[config.mk]
export PLATFORM = asap7
export DESIGN_NAME = traffic_light_nway
export DESIGN_NICKNAME = d
export VERILOG_FILES = /design/src/rtl/traffic_pkg.sv /design/src/rtl/phase_timer.sv /design/src/rtl/traffic_light_nway.sv
export SDC_FILE = /design/constraint.sdc
export NUM_CORES = 1
export LEC_CHECK = 0
export BUFFER_PORTS_ARGS = -buffer_cell BUFx2_ASAP7_75t_R
export CAP_MARGIN = 10
export CORE_UTILIZATION = 32
export CORNER = WC
export CTS_CLUSTER_DIAMETER = 20
export DETAILED_ROUTE_END_ITERATION = 6
export GPL_ROUTABILITY_DRIVEN = 1
export SLEW_MARGIN = 40
export SYNTH_ARGS = -nofsm -noshare
export SYNTH_HDL_FRONTEND = slang
export SYNTH_HIERARCHICAL = 1
export SYNTH_MINIMUM_KEEP_SIZE = 0
export SYNTH_SLANG_ARGS = --single-unit
[constraint.sdc]
# times in ps, capacitances in fF
create_clock -name clk -period 730 [get_ports clk]
set_clock_uncertainty 10 [all_clocks]
set_input_delay 73 -clock clk [delete_from_list [all_inputs] [get_ports clk]]
set_output_delay 73 -clock clk [all_outputs]
set_load 5 [all_outputs]
[src/rtl/traffic_pkg.sv]
// Shared types and constants for the N-way traffic light controller.
// Latency: n/a (package only).
// Backpressure: n/a (package only).
//
// Contents: controller state enum, per-way light triples {red, yellow, green},
// and a helper that advances the round-robin way index.
package traffic_pkg;

    // Encoding is visible on the phase output, so values are pinned explicitly.
    typedef enum logic [1:0] {
        ALL_RED = 2'd0,
        GREEN   = 2'd1,
        YELLOW  = 2'd2,
        FLASH   = 2'd3
    } state_e;

    // Per-way light triple, bit order {red, yellow, green}.
    localparam logic [2:0] RED = 3'b100;
    localparam logic [2:0] YEL = 3'b010;
    localparam logic [2:0] GRN = 3'b001;
    localparam logic [2:0] OFF = 3'b000;

    // Round-robin successor of a way index for a controller serving n_way ways.
    function automatic logic [2:0] next_way(input logic [2:0] way, input int n_way);
        logic [2:0] last;
        last = 3'(n_way - 1);
        return (way == last) ? 3'd0 : way + 3'd1;
    endfunction

endpackage

[src/rtl/phase_timer.sv]
// Tick prescaler plus loadable phase down-counter for the traffic controller.
// Latency: tick_o is combinational from the registered prescaler; remaining_o is registered.
// Backpressure: none; free-running, load_i always wins over counting.
//
// Ports:
//   clk_i, rst_i      clock and asynchronous active-high reset
//   load_i            restart the phase: prescaler to 0, counter to load_val_i
//   load_val_i        phase duration minus one
//   tick_o            high for one cycle when the prescaler sits at TICK_DIV-1
//   expire_o          counter has reached zero (phase ends on the next tick)
//   remaining_o       current counter value
module phase_timer #(
    parameter int               TICK_DIV = 50000000,
    parameter int               CNT_W    = 8,
    parameter logic [CNT_W-1:0] RST_VAL  = '0
) (
    input  logic             clk_i,
    input  logic             rst_i,
    input  logic             load_i,
    input  logic [CNT_W-1:0] load_val_i,
    output logic             tick_o,
    output logic             expire_o,
    output logic [CNT_W-1:0] remaining_o
);

    // A divide-by-one prescaler still needs one bit; it simply never leaves 0.
    localparam int              PS_W   = (TICK_DIV > 1) ? $clog2(TICK_DIV) : 1;
    localparam logic [PS_W-1:0] PS_MAX = PS_W'(TICK_DIV - 1);

    logic [PS_W-1:0]  ps_q,  ps_d;
    logic [CNT_W-1:0] rem_q, rem_d;

    always_comb begin
        tick_o   = (ps_q == PS_MAX);
        expire_o = (rem_q == '0);

        ps_d = tick_o ? '0 : ps_q + 1'b1;
        if (load_i) begin
            ps_d = '0;
        end

        rem_d = rem_q;
        if (load_i) begin
            rem_d = load_val_i;
        end else if (tick_o && !expire_o) begin
            rem_d = rem_q - 1'b1;
        end
    end

    always_ff @(posedge clk_i or posedge rst_i) begin
        if (rst_i) begin
            ps_q  <= '0;
            rem_q <= RST_VAL;
        end else begin
            ps_q  <= ps_d;
            rem_q <= rem_d;
        end
    end

    assign remaining_o = rem_q;

endmodule

[src/rtl/traffic_light_nway.sv]
// Round-robin N-way traffic light controller with night-time flashing yellow.
// Latency: all outputs registered; they change one clk after the deciding tick.
// Backpressure: none; night_mode is a level request honoured at phase boundaries.
//
// Ports:
//   clk         single rising-edge clock
//   rst_n       asynchronous reset, active HIGH despite the name
//   night_mode  request flashing-yellow operation (sampled at end of all-red)
//   lights      per-way {red, yellow, green} at [3k+2:3k]
//   active_way  way owning green/yellow, or the next way during all-red
//   remaining   ticks left in the current phase minus one
//   phase       current state encoding (ALL_RED/GREEN/YELLOW/FLASH)
module traffic_light_nway
    import traffic_pkg::*;
#(
    parameter int N_WAY    = 2,
    parameter int TICK_DIV = 50000000,
    parameter int G_TIME   = 30,
    parameter int Y_TIME   = 3,
    parameter int AR_TIME  = 2,
    parameter int CNT_W    = 8
) (
    input  logic               clk,
    input  logic               rst_n,
    input  logic               night_mode,
    output logic [3*N_WAY-1:0] lights,
    output logic [2:0]         active_way,
    output logic [CNT_W-1:0]   remaining,
    output logic [1:0]         phase
);

    localparam logic [CNT_W-1:0] G_LOAD  = CNT_W'(G_TIME - 1);
    localparam logic [CNT_W-1:0] Y_LOAD  = CNT_W'(Y_TIME - 1);
    localparam logic [CNT_W-1:0] AR_LOAD = CNT_W'(AR_TIME - 1);

    state_e             state_q, state_d;
    logic [2:0]         way_q,   way_d;
    logic               flash_q, flash_d;
    logic [3*N_WAY-1:0] lights_q, lights_d;

    logic               tick;
    logic               expire;
    logic               load;
    logic [CNT_W-1:0]   load_val;

    phase_timer #(
        .TICK_DIV (TICK_DIV),
        .CNT_W    (CNT_W),
        .RST_VAL  (AR_LOAD)
    ) u_timer (
        .clk_i       (clk),
        .rst_i       (rst_n),
        .load_i      (load),
        .load_val_i  (load_val),
        .tick_o      (tick),
        .expire_o    (expire),
        .remaining_o (remaining)
    );

    // Next-state logic. Every transition happens on a tick; timed phases
    // additionally wait for the counter to expire. FLASH has no duration of
    // its own: it reloads zero each tick so it re-evaluates night_mode every tick.
    always_comb begin
        state_d  = state_q;
        way_d    = way_q;
        flash_d  = flash_q;
        load     = 1'b0;
        load_val = '0;

        if (tick) begin
            unique case (state_q)
                ALL_RED: begin
                    if (expire) begin
                        load = 1'b1;
                        if (night_mode) begin
                            state_d  = FLASH;
                            load_val = '0;
                            flash_d  = 1'b1;
                        end else begin
                            state_d  = GREEN;
                            load_val = G_LOAD;
                        end
                    end
                end
                GREEN: begin
                    if (expire) begin
                        state_d  = YELLOW;
                        load     = 1'b1;
                        load_val = Y_LOAD;
                    end
                end
                YELLOW: begin
                    if (expire) begin
                        state_d  = ALL_RED;
                        way_d    = next_way(way_q, N_WAY);
                        load     = 1'b1;
                        load_val = AR_LOAD;
                    end
                end
                FLASH: begin
                    load = 1'b1;
                    if (!night_mode) begin
                        // Leaving night operation always resumes from way 0.
                        state_d  = ALL_RED;
                        way_d    = 3'd0;
                        load_val = AR_LOAD;
                    end else begin
                        load_val = '0;
                        flash_d  = ~flash_q;
                    end
                end
                default: begin
                    state_d = ALL_RED;
                end
            endcase
        end
    end

    // Lights are decoded from the next state so the registered copy lines up
    // with phase/active_way on the same edge.
    always_comb begin
        lights_d = '0;
        for (int k = 0; k < N_WAY; k++) begin
            lights_d[3*k +: 3] = RED;
            unique case (state_d)
                GREEN:   if (way_d == 3'(k)) lights_d[3*k +: 3] = GRN;
                YELLOW:  if (way_d == 3'(k)) lights_d[3*k +: 3] = YEL;
                FLASH:   lights_d[3*k +: 3] = flash_d ? YEL : OFF;
                default: lights_d[3*k +: 3] = RED;
            endcase
        end
    end

    always_ff @(posedge clk or posedge rst_n) begin
        if (rst_n) begin
            state_q  <= ALL_RED;
            way_q    <= 3'd0;
            flash_q  <= 1'b0;
            lights_q <= {N_WAY{RED}};
        end else begin
            state_q  <= state_d;
            way_q    <= way_d;
            flash_q  <= flash_d;
            lights_q <= lights_d;
        end
    end

    assign lights     = lights_q;
    assign active_way = way_q;
    assign phase      = state_q;

endmodule

# After elaboration in Yosys (flattened, before gate mapping)
# Index checks and enable logic that the tools add are counted.
[classes]
addsub = 3
n_eq_ne = 9
muxes = 38
n_bitwise = 1
n_reduce_logical = 7
[ops]
columns = ["op", "count"]
rows = [
  ["26-bit two-way mux", 2],
  ["8-bit one-hot mux with 4 select lines", 1],
  ["26-bit by 1-bit adder with 26-bit output (second input constant)", 1],
  ["26-bit == test (second input constant)", 1],
  ["3-bit two-way mux", 8],
  ["8-bit two-way mux", 3],
  ["3-bit one-hot mux with 3 select lines", 2],
  ["2-bit two-way mux", 8],
  ["5-bit two-way mux", 2],
  ["2-bit == test (second input constant)", 4],
  ["8-bit zero test", 1],
  ["1-bit two-way mux", 8],
  ["2-bit one-hot mux with 4 select lines", 1],
  ["8-bit by 1-bit subtractor with 8-bit output (second input constant)", 1],
  ["3-bit by 1-bit == test with 1-bit output (second input constant)", 2],
  ["3-bit one-hot mux with 2 select lines", 1],
  ["2-bit by 1-bit == test with 1-bit output (second input constant)", 2],
  ["1-bit one-hot mux with 2 select lines", 2],
  ["3-bit by 1-bit adder with 3-bit output (second input constant)", 1],
  ["3-bit zero test", 1],
  ["3-bit OR reduction", 1],
  ["2-bit zero test", 1],
  ["2-bit nonzero test", 1],
  ["1-bit logical AND", 1],
  ["2 further kinds", 2],
]
[totals]
ff_bits = 46
out_inout_bits = 19

# Logic depth before layout (Yosys ltp)
# Gate-level depths: netlist (run 1).
[logic_depth]
word_depth = 8
mapped_depth = 13
mapped_depth_nobuf = 10

# Hierarchy
# The synthesis (run 1) kept the hierarchy.
[by_module_without_submodules]
columns = ["mod", "n_inst", "cells_each", "area_per_inst_um2", "seq_area_each_um2"]
rows = [
  ["phase_timer", 1, 251, 35.065, 12.889],
  ["traffic_light_nway", 1, 85, 11.562, 4.549],
]

# Least setup slack after synthesis (run 1)
# No wires, ideal clock.
[synth_timing]
path_kind = "register to register"
start = "register u_timer.rem_q[1] (netlist: u_timer/remaining_o[1])"
end = "register u_timer.ps_q[22]"
arrival_ps = 610.0
t_required_ps = 709.4
setup_slack_ps = 99.4
stages_incl_launch_ff = 14
cell_sequence = "DFFASRHQNx1 -> BUFx2 -> AND4x1 -> AND3x1 -> AND3x1 -> BUFx6f -> AO21x1 -> AND2x2 -> BUFx4f -> INVx1 -> OA31x2 -> BUFx6f -> OA211x2 -> BUFx6f"
[synth_between]
elab_chain_cells = 5
[synth_rtl]
columns = ["item", "line", "text"]
rows = [
  ["start: declaration", "phase_timer.sv:31", "logic [CNT_W-1:0] rem_q, rem_d;"],
  ["start signal: assignment", "phase_timer.sv:56", "rem_q <= rem_d;"],
  ["8-bit zero test", "phase_timer.sv:35", "expire_o = (rem_q == '0);"],
  ["net expire", "traffic_light_nway.sv:42", "logic expire;"],
  ["1-bit two-way mux", "traffic_light_nway.sv:73, traffic_light_nway.sv:86, traffic_light_nway.sv:93", ""],
  ["1-bit one-hot mux with 2 select lines", "traffic_light_nway.sv:71", "unique case (state_q)"],
  ["1-bit two-way mux", "traffic_light_nway.sv:70", "if (tick) begin"],
  ["net load", "traffic_light_nway.sv:43", "logic load;"],
  ["26-bit two-way mux", "phase_timer.sv:38", "if (load_i) begin"],
  ["net u_timer.ps_d[22]", "phase_timer.sv:30", "logic [PS_W-1:0] ps_q, ps_d;"],
  ["end signal: assignment", "phase_timer.sv:55", "ps_q <= ps_d;"],
  ["end: declaration", "phase_timer.sv:30", ""],
]
# The timed path passes the listed nets, and every way through them passes these cells.
# A chain may end at the register's enable or synchronous reset.

# Final worst setup path (run 1)
[layout_timing]
start = "register u_timer.ps_q[21]"
end = "register u_timer.ps_q[13]"
[layout_between]
elab_chain_cells = 3
elab_cells_between_ends = 4
cone_classes = "eq/ne: 1; mux: 3"
[layout_rtl]
columns = ["item", "line", "text"]
rows = [
  ["26-bit == test", "phase_timer.sv:34", "tick_o = (ps_q == PS_MAX);"],
  ["net tick", "traffic_light_nway.sv:41", "logic tick;"],
  ["1-bit two-way mux", "traffic_light_nway.sv:70", ""],
  ["net load", "traffic_light_nway.sv:43", ""],
  ["26-bit two-way mux", "phase_timer.sv:38", ""],
]
# The timed path passes the listed nets, and every way through them passes these cells.

==> metrics.log, run 1 <==
[metrics] number of buffers created by CTS: 5
[metrics] endpoint type of the worst setup path: flop
[metrics] cell leakage power: 0.5504 uW
[metrics] via count of the first global-routing pass: between 3000 and 4000
[metrics] routed length per instance: around 1.8 microns
[metrics] DR DRC count: 0
[metrics] worst relative slew slack: 48.28%
[metrics] portion of synthesized cell area occupied by the leading cell type: between 30% and 40%
[metrics] maximum number of pins on one net before global-route repair: 19
[metrics] Max H-tree Level: 2
[metrics] Initial DRT Pass Iterations: 4
[metrics] setup repair bufs after CTS: 0
[metrics] synthesis-to-layout area growth: 9.005%
[metrics] Starting Density: 32.59%
[metrics] post-route total power: 70.05 uW
[metrics] clock slew at the register clock pins of the worst setup and hold paths: 41 ps
[metrics] endpoint required time on the critical path: 797 ps
[metrics] category of the critical setup timing path: flop to flop
[metrics] post_cts resized: 0
[metrics] wire length of the first global-routing pass: roughly 1400 microns
[metrics] overflow left after global routing: 0
[metrics] Worst setup SP type: flop
[metrics] max-slew violations: 0
[metrics] core utilization of the finished layout: roughly 36%
[metrics] async set or reset register ratio after synthesis: 100.0%
[metrics] number of antenna-violating nets in the routed design: 0
[metrics] MaxCap Viol Count: 0
[metrics] Data arrival, critical path: 733 ps
[metrics] number of warnings reported in the yosys synthesis log: 33
[metrics] worst setup path startpoint: u_timer/ps_q[21]$_DFF_PP0_
[metrics] top achievable clock speed: ~1.5 GHz
[metrics] final weighted congestion of routability-driven global placement: roughly 0.56
[metrics] XOR/XNOR Fraction of Synth Area: 1.720%
[metrics] Core Rows: 44
[metrics] largest buffer count on any clock path: 2
[metrics] CORE AREA: roughly 140 sq um
[metrics] portion of the clock cycle consumed by the worst path in the final layout: slightly above 90%
[metrics] actual slew at the worst max-slew pin: about 170 ps
[metrics] iteration-0 DRC count of the detailed router: 78
[metrics] clock network latency to the later pin of the worst-skew pair: 85 ps
[metrics] post-detailed-placement half-perimeter wirelength: around 630 microns
[metrics] die extent in y: between 10 and 15 microns
[metrics] pre-CTS setup slack: ~72 ps
[metrics] Gate Count Post-Synth: roughly 340
[metrics] worst-path maximum fanout: 14
[metrics] r2r startpoint: u_timer/ps_q[21]$_DFF_PP0_
[metrics] horizontal extent of the die: about 14 microns
[metrics] count of pins on the block boundary: 22
[metrics] final sum of negative setup slack: 0 ps
[metrics] post-route minimum period: 665.6 ps
[metrics] number of storage elements in the synthesis netlist: 46
[metrics] path class of the lowest-slack min-delay path: input port to async pin
[metrics] unrepaired setup endpoints after global routing: false
[metrics] Yosys cell types: 43
[metrics] final hold violation count: 0
[metrics] power density relative to cell area: roughly 1400 nW/um^2
[metrics] Clock Sinks: 46
[metrics] fraction of layout cells with a size suffix above 1: between 20% and 30%
[metrics] sum of routed wire length over all layers: 859 microns
[metrics] largest family of logic cells by synthesized area: simple AND/OR/NAND/NOR gates
[metrics] outcome: finished clean
[metrics] routed vias/inst: 6.611
[metrics] IR Drop Worst-Case VDD: between 600 and 700 uV
[metrics] Post-Syn Area: between 40 and 50 sq um
[metrics] post-route worst setup slack: between 60 and 70 ps
[metrics] Most used DFF post-synth: DFFASRHQNx1_ASAP7_75t_R
[metrics] clock tree root driver cell: BUFx4_ASAP7_75t_R
[metrics] TritonCTS clock tree: built
[metrics] CTS Hold Bufs: 0
[metrics] instance area after placement: between 50 and 60 sq um
[metrics] simple-gate share of the synthesized area: about 28%
[metrics] footprint of the flip-flops and latches: 17.44 sq um
[metrics] largest area contributor in the synthesized netlist: DFFASRHQNx1_ASAP7_75t_R
[metrics] port buffer count: 21
[metrics] leading post-synthesis cells by cell area: DFFASRHQNx1_ASAP7_75t_R 37%, AND3x1_ASAP7_75t_R 4.3%, INVx1_ASAP7_75t_R 4.2%
[metrics] proportion of synthesized chip area in sequential cells: between 30% and 40%
[metrics] Compound-Gate Fraction of Synth Area: between 20% and 30%
[metrics] area enclosed by the die boundary: 198.0 sq um
[metrics] mean instance size in the synthesized netlist: ~0.14 sq um
[metrics] number of antenna diodes: 0
[metrics] design area: 50.83 sq um
[metrics] count of nets after finishing: about 400
[metrics] most repeated cell in the gate-level netlist after synthesis: DFFASRHQNx1_ASAP7_75t_R
[metrics] via count: approximately 3100
[metrics] filler instances: 694
[metrics] Total GRT Usage: approximately 5.5%
[metrics] synthesized-area fraction occupied by adder cells: less than 1%
[metrics] most frequent cells after synthesis: 46 x DFFASRHQNx1_ASAP7_75t_R, 45 x INVx1_ASAP7_75t_R, 23 x AND3x1_ASAP7_75t_R
[metrics] area of combinational cells with multiple inputs: ~24 sq um
[metrics] final setup violating endpoints: 0
-- critical path: stages, from the launching register on --
cell and delay [ps]:
DFFASRHQNx1_ASAP7_75t_R 120, OR4x1_ASAP7_75t_R 95, INVx1_ASAP7_75t_R 24, AND4x1_ASAP7_75t_R 48, AND3x1_ASAP7_75t_R 82, AND2x2_ASAP7_75t_R 48, INVx1_ASAP7_75t_R 60, OA31x2_ASAP7_75t_R 98
OA211x2_ASAP7_75t_R 70
-- kinds of logic after synthesis --
logic type / after synthesis
AND/OR/NAND/NOR: 136
buffers and inverters: 80
AO/OA/AOI/OAI: 64
flip-flops: 46
XOR/XNOR: 5
other: 3
adder cells (fa/ha/maj): 2
-- report_power, final --
part	internal, uW	total, uW	switching, uW
Clock	12.2	30.8	18.5
Sequential	35.8	35.9	0
Combinational	0.219	3.43	2.77
Total	48.2	70.0	21.3
-- cell type report --
type                            count  area share [%]
Clock buffer                        7           1.291
Clock inverter                      1          0.1434
Inverter                           49           4.532
Multi-Input combinational cell    207           46.30
Sequential cell                    46           34.31
Tap cell                           88           5.049
Tie cell                           49           4.217
Timing Repair Buffer               29           4.159
-- state kept, by name, indices dropped and copies added, names as in the netlist --
register and count:
u_timer/remaining_o 8, lights 6, u_timer/ps_q 26, phase 2
flash_q 1, active_way 3
-- path summary, 6_finish.rpt --
check	to	cells after the start	slack (ps)
hold reg to reg	active_way[2]$_DFF_PP0_	1	85
setup reg to reg	u_timer/ps_q[13]$_DFF_PP0_	8	64
max in group asynchronous	u_timer/remaining_o[5]$_DFFE_PP0P_	3	565
setup / recovery	u_timer/ps_q[13]$_DFF_PP0_	8	64
hold / removal	u_timer/ps_q[7]$_DFF_PP0_	2	5
min in group clk	phase[0]$_DFF_PP0_	4	69
-- routing by layer --
layer | GRT usage (%) | vias to the layer above | routed length, microns
M7 | 0 | - | 0
M6 | 0 | 0 | 0
M5 | 1.774 | 0 | 22
M4 | 1.214 | 22 | 64
M3 | 11.06 | 160 | 429
M2 | 12.69 | 1751 | 342
M1 | - | 1214 | -
-- stage by stage --
stage          cells  hold WS [ps]
2_1_floorplan    382         75.39
3_3_place_gp     468         81.33
3_5_place_dp     468         85.05
4_1_cts          476         2.703
5_1_grt          476         1.700
6_report         476         4.641
-- cell usage in the layout (no fill, tap or decap), drive strengths merged, types with 11 or more instances in the layout --
master,instances
NOR2,16
INV,50
OAI21,11
BUF,36
OR3,17
AND2,12
AND3,25
OA211,12
DFFASRHQN,46
AND4,13
TIEHI,46
NAND2,15
(Power assumes the default switching activity.)
==> inputs of run 2 (changes only) <==
CTS_CLUSTER_DIAMETER = 25   (was 20)
SYNTH_HIERARCHICAL = default   (was 1)
SYNTH_MINIMUM_KEEP_SIZE = default   (was 0)
==> run 2 against run 1 <==
- via count fell by 22%
- die area fell by 18%
- global-route usage fell by 0.58 points
- non-clock buffer count fell by 7
- clock power rose by 1%
- sequential cell count did not move
- setup slack improved by 25 ps
- clock-buffer cell count did not move
- maximum frequency rose by 3.8%
==> metrics.log, run 2 <==
[metrics] outcome: finished clean
[metrics] post-detailed-placement half-perimeter wirelength: between 400 and 500 microns
[metrics] post-route worst setup slack: between 80 and 90 ps
[metrics] worst relative slew slack: 47.28%
[metrics] most repeated cell in the gate-level netlist after synthesis: DFFASRHQNx1_ASAP7_75t_R
[metrics] routed length on M4: ~37 microns
[metrics] largest buffer count on any clock path: 2
[metrics] via count: roughly 2500
[metrics] last element of the critical path: u_timer.ps_q[25]$_DFF_PP0_
[metrics] post-route minimum period: about 640 ps
[metrics] CTS Hold Bufs: 0
[metrics] number of buffers created by CTS: 5
[metrics] M3 routed WL: roughly 330 microns
[metrics] count of nets after finishing: 323
[metrics] Gate Count Post-Synth: roughly 260
[metrics] final hold violation count: 0
[metrics] category of the critical setup timing path: flop to flop
[metrics] count of pins on the block boundary: 22
[metrics] Yosys cell types: 32
[metrics] M2 demand-to-capacity share in global routing: a little under an eighth
[metrics] final sum of negative setup slack: 0 ps
[metrics] cell depth of the worst flop-to-flop path: 7
[metrics] unrepaired setup endpoints after global routing: false
[metrics] clock tree root driver cell: BUFx4_ASAP7_75t_R
[metrics] fraction of layout cells with a size suffix above 1: around a quarter
[metrics] maximum number of pins on one net before global-route repair: 32
[metrics] number of flip-flops under the largest register name: 26
[metrics] number of warnings reported in the yosys synthesis log: 1
[metrics] global-route layer with the greatest usage: M2
[metrics] reg-to-reg critical path endpoint: u_timer.ps_q[25]$_DFF_PP0_
[metrics] grt M3 use: around a tenth
[metrics] die extent in y: roughly 13 microns
[metrics] overflow left after global routing: 0
[metrics] iteration-0 DRC count of the detailed router: 76
[metrics] Clock Sinks: 46
[metrics] port buffer count: 21
[metrics] M2 Wirelength: ~260 microns
[metrics] portion of synthesized cell area occupied by the leading cell type: 47.22%
[metrics] M4 global-route usage: roughly 1.4%
[metrics] setup repair bufs after CTS: 0
[metrics] Worst setup SP type: flop
[metrics] filler instances: 571
[metrics] routed length per instance: roughly 1.6 microns
[metrics] endpoint type of the worst setup path: flop
[metrics] final cell count without fillers: 399
[metrics] Starting Density: 32.80%
[metrics] post-route total power: just under 70 uW
[metrics] Total GRT Usage: around 5%
[metrics] horizontal extent of the die: 12.74 microns
[metrics] post_cts resized: 0
[metrics] Max H-tree Level: 2
[metrics] final weighted congestion of routability-driven global placement: 0.5017
[metrics] via count of the first global-routing pass: about 2300
[metrics] max-slew violations: 0
[metrics] IR Drop Worst-Case VDD: between 700 and 800 uV
[metrics] clock slew at the register clock pins of the worst setup and hold paths: 39 ps
[metrics] clock network latency to the later pin of the worst-skew pair: ~83 ps
[metrics] sum of routed wire length over all layers: about 630 microns
[metrics] worst-path maximum fanout: 8
[metrics] Initial DRT Pass Iterations: 3
[metrics] power density relative to cell area: between 1500 and 2000 nW/um^2
[metrics] leading post-synthesis cells by cell area: DFFASRHQNx1_ASAP7_75t_R 47%, AO21x1_ASAP7_75t_R 5.0%, AND3x1_ASAP7_75t_R 4.7%
[metrics] CORE AREA: about 110 sq um
[metrics] worst setup path startpoint: u_timer.ps_q[0]$_DFF_PP0_
[metrics] Data arrival, critical path: 689 ps
[metrics] number of antenna-violating nets in the routed design: 0
[metrics] async set or reset register ratio after synthesis: 100.0%
[metrics] top achievable clock speed: approximately 1.6 GHz
[metrics] Core Rows: 39
[metrics] leading cell types in the layout, fill and taps excluded: 46 x DFFASRHQNx1_ASAP7_75t_R, 46 x TIEHIx1_ASAP7_75t_R, 30 x INVx1_ASAP7_75t_R, 24 x BUFx2_ASAP7_75t_R, 21 x AO21x1_ASAP7_75t_R
[metrics] endpoint required time on the critical path: approximately 780 ps
[metrics] synthesis-to-layout area growth: 16.07%
[metrics] MaxCap Viol Count: 0
[metrics] pre-CTS setup slack: roughly 90 ps
[metrics] mean instance size in the synthesized netlist: 0.1448 sq um
[metrics] r2r startpoint: u_timer.ps_q[0]$_DFF_PP0_
[metrics] TritonCTS clock tree: built
[metrics] proportion of synthesized chip area in sequential cells: between 40% and 50%
[metrics] placed cell count: 391
[metrics] setup slack of the worst register-to-register path: slightly below 90 ps
[metrics] cell leakage power: about 0.47 uW
[metrics] portion of the clock cycle consumed by the worst path in the final layout: 87.81%
[metrics] wire length of the first global-routing pass: 1077 microns
[metrics] actual slew at the worst max-slew pin: 168.7 ps
[metrics] largest area contributor in the synthesized netlist: DFFASRHQNx1_ASAP7_75t_R
[metrics] number of antenna diodes: 0
[metrics] Most used DFF post-synth: DFFASRHQNx1_ASAP7_75t_R
[metrics] final hold slack: 8.795 ps
[metrics] DR DRC count: 0
[metrics] routed vias/inst: 6.165
[metrics] largest reg by FF count: u_timer.ps_q
[metrics] path class of the lowest-slack min-delay path: input port to async pin
[metrics] number of storage elements in the synthesis netlist: 46
[metrics] final setup violating endpoints: 0
[metrics] Post-Syn Area: about 37 sq um
[metrics] most frequent cells after synthesis: 46 x DFFASRHQNx1_ASAP7_75t_R, 31 x INVx1_ASAP7_75t_R, 21 x AO21x1_ASAP7_75t_R
[metrics] area enclosed by the die boundary: roughly 160 sq um
[run 2: cell types whose count changed in the layout (fill, tap and decap cells not counted), moves of 4 or more]
cell / delta
OA31x2_ASAP7_75t_R: -7
OAI21x1_ASAP7_75t_R: -4
OR5x1_ASAP7_75t_R: -5
BUFx2_ASAP7_75t_R: -7
OR4x1_ASAP7_75t_R: -6
INVx1_ASAP7_75t_R: -14
OR3x1_ASAP7_75t_R: -5
OA211x2_ASAP7_75t_R: -11
AO21x1_ASAP7_75t_R: +14
AO31x2_ASAP7_75t_R: -5
[run 2: how the worst min path moves through the flow]
| stage | start | to | slack [ps] | cells past startpoint |
|---|---|---|---|---|
| global placement | u_timer.remaining_o[7]$_DFFE_PP0P_ | u_timer.remaining_o[7]$_DFFE_PP0P_ | 83 | 1 |
| floorplan | u_timer.remaining_o[7]$_DFFE_PP0P_ | u_timer.remaining_o[7]$_DFFE_PP0P_ | 77 | 1 |
| global route | rst_n | u_timer.ps_q[1]$_DFF_PP0_ | 10 | 2 |
| detailed placement | u_timer.remaining_o[7]$_DFFE_PP0P_ | u_timer.remaining_o[7]$_DFFE_PP0P_ | 84 | 1 |
| CTS | rst_n | flash_q$_DFF_PP0_ | 11 | 2 |
| finish | rst_n | u_timer.ps_q[0]$_DFF_PP0_ | 9 | 2 |
[run 2: per-layer routing]
| metal | vias to the layer above | part of all wire [%] |
|---|---|---|
| M1 | 956 | - |
| M2 | 1402 | 41 |
| M3 | 84 | 52 |
| M4 | 18 | 5.8 |
| M5 | 0 | 1.4 |
| M6 | 0 | 0 |
| M7 | - | 0 |
[run 2: layout make-up]
type | count | area [sq um] | area share, %
clock buffer | 7 | 0.6561 | 1.531
clock inverter | 1 | 0.07290 | 0.1701
inverter | 32 | 1.443 | 3.367
multi-input combinational | 167 | 17.36 | 40.51
sequential | 46 | 17.44 | 40.68
tap | 78 | 2.274 | 5.306
tie | 46 | 2.012 | 4.694
timing repair buffer | 22 | 1.604 | 3.741
[run 2: kinds of logic after synthesis]
family	Yosys count	synth area share [%]
flops	46	47.22
buf+inv	41	5.645
simple gates	103	26.25
compound gates	50	14.80
other cells	1	0.1184
fa+ha+maj	2	0.7106
xor+xnor	12	5.251
[run 2: report_power, final]
part	internal [uW]	total [uW]	switching, uW
Sequential	34.5	34.6	0
Combinational	0.298	3.38	2.71
Clock	12.3	31.2	18.9
[run 2: worst max-delay path, stage by stage (launching register included)]
cell	delay, ps
DFFASRHQNx1_ASAP7_75t_R	121
OR4x1_ASAP7_75t_R	102
OR5x1_ASAP7_75t_R	102
OR5x1_ASAP7_75t_R	105
OR3x1_ASAP7_75t_R	70
OR3x1_ASAP7_75t_R	56
XNOR2x1_ASAP7_75t_R	19
AND2x2_ASAP7_75t_R	31
[run 2: stage by stage]
| step | util [%] | instance area (sq um) |
|---|---|---|
| finish | 38.07 | 42.87 |
| detailed placement | 37.43 | 42.14 |
| floorplan | - | 38.90 |
| global placement | 37.41 | 42.12 |
| CTS | 38.07 | 42.87 |
| global route | 38.07 | 42.87 |
==> inputs of run 3 (changes only) <==
CELL_PAD_IN_SITES_DETAIL_PLACEMENT = 1   (was default)
CELL_PAD_IN_SITES_GLOBAL_PLACEMENT = 1   (was default)
PLACE_DENSITY_LB_ADDON = 0.1   (was default)
==> run 3 against run 2 <==
- global-route usage increased by 0.40 points
- cell count did not move
- clock power rose by 21%
- non-clock buffer count unchanged
- sequential power hardly changed
- design area grew 0.61%
- critical path depth unchanged
- maximum frequency shrank 0.38%
- setup slack worse by 2.4 ps
- wire length grew 8.1%
==> metrics.log, run 3 (synthesis gave the netlist of run 2 again) <==
[metrics] reg-to-reg critical path endpoint: u_timer.ps_q[25]$_DFF_PP0_
[metrics] number of antenna diodes: 0
[metrics] Clock Sinks: 46
[metrics] endpoint required time on the critical path: slightly below 800 ps
[metrics] IR Drop Worst-Case VDD: approximately 940 uV
[metrics] maximum number of pins on one net before global-route repair: 34
[metrics] number of antenna-violating nets in the routed design: 0
[metrics] category of the critical setup timing path: flop to flop
[metrics] power density relative to cell area: about 1800 nW/um^2
[metrics] r2r startpoint: u_timer.ps_q[0]$_DFF_PP0_
[metrics] die extent in y: between 10 and 15 microns
[metrics] top achievable clock speed: approximately 1.6 GHz
[metrics] switching power total: approximately 21 uW
[metrics] count of nets after finishing: 323
[metrics] routed length per instance: approximately 1.7 microns
[metrics] footprint of the flip-flops and latches: approximately 17 sq um
[metrics] sequential share of power: 45.7%
[metrics] Total GRT Usage: under 10%
[metrics] switching part of the total power: around 28%
[metrics] outcome: finished clean
[metrics] Initial DRT Pass Iterations: 2
[metrics] worst setup path startpoint: u_timer.ps_q[0]$_DFF_PP0_
[metrics] filler instances: between 600 and 700
[metrics] MaxCap Viol Count: 0
[metrics] setup repair bufs after CTS: 0
[metrics] via count of the first global-routing pass: roughly 2400
[metrics] post_cts resized: 0
[metrics] port buffer count: 21
[metrics] via count: roughly 2500
[metrics] CTS Hold Bufs: 0
[metrics] routed length on M4: ~27 microns
[metrics] area enclosed by the die boundary: 162.4 sq um
[metrics] iteration-0 DRC count of the detailed router: 82
[metrics] clock slew at the register clock pins of the worst setup and hold paths: roughly 38 ps
[metrics] share of total power in the clock network: between 40% and 50%
[metrics] core utilization of the finished layout: 38.31%
[metrics] post-detailed-placement half-perimeter wirelength: between 500 and 600 microns
[metrics] post-route total power: ~76 uW
[metrics] final weighted congestion of routability-driven global placement: 0.5049
[metrics] setup slack of the worst register-to-register path: a little under 90 ps
[metrics] actual slew at the worst max-slew pin: roughly 170 ps
[metrics] number of flip-flops under the largest register name: 26
[metrics] leading cell types in the layout, fill and taps excluded: 46 x DFFASRHQNx1_ASAP7_75t_R, 46 x TIEHIx1_ASAP7_75t_R, 30 x INVx1_ASAP7_75t_R, 22 x BUFx2_ASAP7_75t_R, 21 x AO21x1_ASAP7_75t_R
[metrics] worst-path maximum fanout: 8
[metrics] Internal: between 50 and 60 uW
[metrics] Max H-tree Level: 2
[metrics] fraction of layout cells with a size suffix above 1: around a quarter
[metrics] sum of routed wire length over all layers: slightly below 700 microns
[metrics] worst relative slew slack: between 40% and 50%
[metrics] unrepaired setup endpoints after global routing: false
[metrics] horizontal extent of the die: 12.74 microns
[metrics] Worst setup SP type: flop
[metrics] final hold violation count: 0
[metrics] overflow left after global routing: 0
[metrics] area of combinational cells with multiple inputs: about 17 sq um
[metrics] Core Rows: 39
[metrics] count of pins on the block boundary: 22
[metrics] number of buffers created by CTS: 5
[metrics] Starting Density: 32.80%
[metrics] CORE AREA: roughly 110 sq um
[metrics] TritonCTS clock tree: built
[metrics] routed vias/inst: between 6 and 7
[metrics] DR DRC count: 0
[metrics] cell leakage power: around 0.48 uW
[metrics] largest buffer count on any clock path: 2
[metrics] post-route worst setup slack: around 87 ps
[metrics] clock tree root driver cell: BUFx4_ASAP7_75t_R
[metrics] synthesis-to-layout area growth: 16.78%
[metrics] endpoint type of the worst setup path: flop
[metrics] cell depth of the worst flop-to-flop path: 7
[metrics] Logic pwr share: under 10%
[metrics] M2 Wirelength: 284 microns
[metrics] max-slew violations: 0
[metrics] pre-CTS setup slack: 88.72 ps
[metrics] post-route minimum period: 643.4 ps
[metrics] final sum of negative setup slack: 0 ps
[metrics] clock network latency to the later pin of the worst-skew pair: slightly above 80 ps
[metrics] largest reg by FF count: u_timer.ps_q
[metrics] last element of the critical path: u_timer.ps_q[25]$_DFF_PP0_
[metrics] Data arrival, critical path: between 600 and 700 ps
[metrics] portion of the clock cycle consumed by the worst path in the final layout: between 80% and 90%
[metrics] path class of the lowest-slack min-delay path: input port to async pin
[metrics] wire length of the first global-routing pass: about 1100 microns
[metrics] M3 routed WL: about 350 microns
[metrics] final setup violating endpoints: 0
run 3: cell count changes in the layout (fill, tap and decap cells not counted):
cell | previous run | this run
BUFx2_ASAP7_75t_R | 24 | 22
BUFx10_ASAP7_75t_R | 0 | 2
run 3: per-layer routing:
metal	part of all wire (%)	GRT usage, %	vias to the layer above
M7	0	0	-
M6	0	0	0
M5	2.5	1.513	0
M4	3.9	1.465	21
M3	52	11.42	69
M2	42	11.42	1415
M1	-	-	956
run 3: through the flow:
stage | instances | cell area, sq um | hold slack (ps)
4_1_cts | 399 | 43.13 | 11.74
6_report | 399 | 43.13 | 12.16
5_1_grt | 399 | 43.13 | 10.64
3_3_place_gp | 391 | 42.12 | 82.95
3_5_place_dp | 391 | 42.14 | 84.86
2_1_floorplan | 300 | 38.90 | 76.63
run 3: cell type report:
cell class	instances	area share [%]
Clock inverter	1	0.1690
Tie cell	46	4.665
Inverter	32	3.347
Multi-Input combinational cell	167	40.26
Sequential cell	46	40.43
Clock buffer	7	2.130
Timing Repair Buffer	22	3.719
Tap cell	78	5.274
run 3: worst min-delay path by stage:
| stage | depth (start not counted) | slack (ps) | end | startpoint |
|---|---|---|---|---|
| floorplan | 1 | 77 | u_timer.remaining_o[7]$_DFFE_PP0P_ | u_timer.remaining_o[7]$_DFFE_PP0P_ |
| global placement | 0 | 83 | u_timer.ps_q[0]$_DFF_PP0_ | u_timer.ps_q[0]$_DFF_PP0_ |
| detailed placement | 1 | 85 | u_timer.remaining_o[7]$_DFFE_PP0P_ | u_timer.remaining_o[7]$_DFFE_PP0P_ |
| CTS | 2 | 12 | active_way[1]$_DFF_PP0_ | rst_n |
| global route | 2 | 11 | active_way[1]$_DFF_PP0_ | rst_n |
| finish | 2 | 12 | active_way[2]$_DFF_PP0_ | rst_n |
run 3: power by group through the flow:
stage,Sequential [uW],Clock (uW),Combinational (uW)
after floorplan,35.8,0,2.71
after global placement,35.8,0,3.33
after detailed placement,35.8,0,3.38
after CTS,34.6,39.1,3.38
after global routing,34.6,40.6,3.73
final,34.6,37.8,3.38
run 3: worst max-delay path: stages (launching register included):
cell	delay (ps)
DFFASRHQNx1_ASAP7_75t_R	122
OR4x1_ASAP7_75t_R	101
OR5x1_ASAP7_75t_R	101
OR5x1_ASAP7_75t_R	106
OR3x1_ASAP7_75t_R	70
OR3x1_ASAP7_75t_R	56
XNOR2x1_ASAP7_75t_R	19
AND2x2_ASAP7_75t_R	31
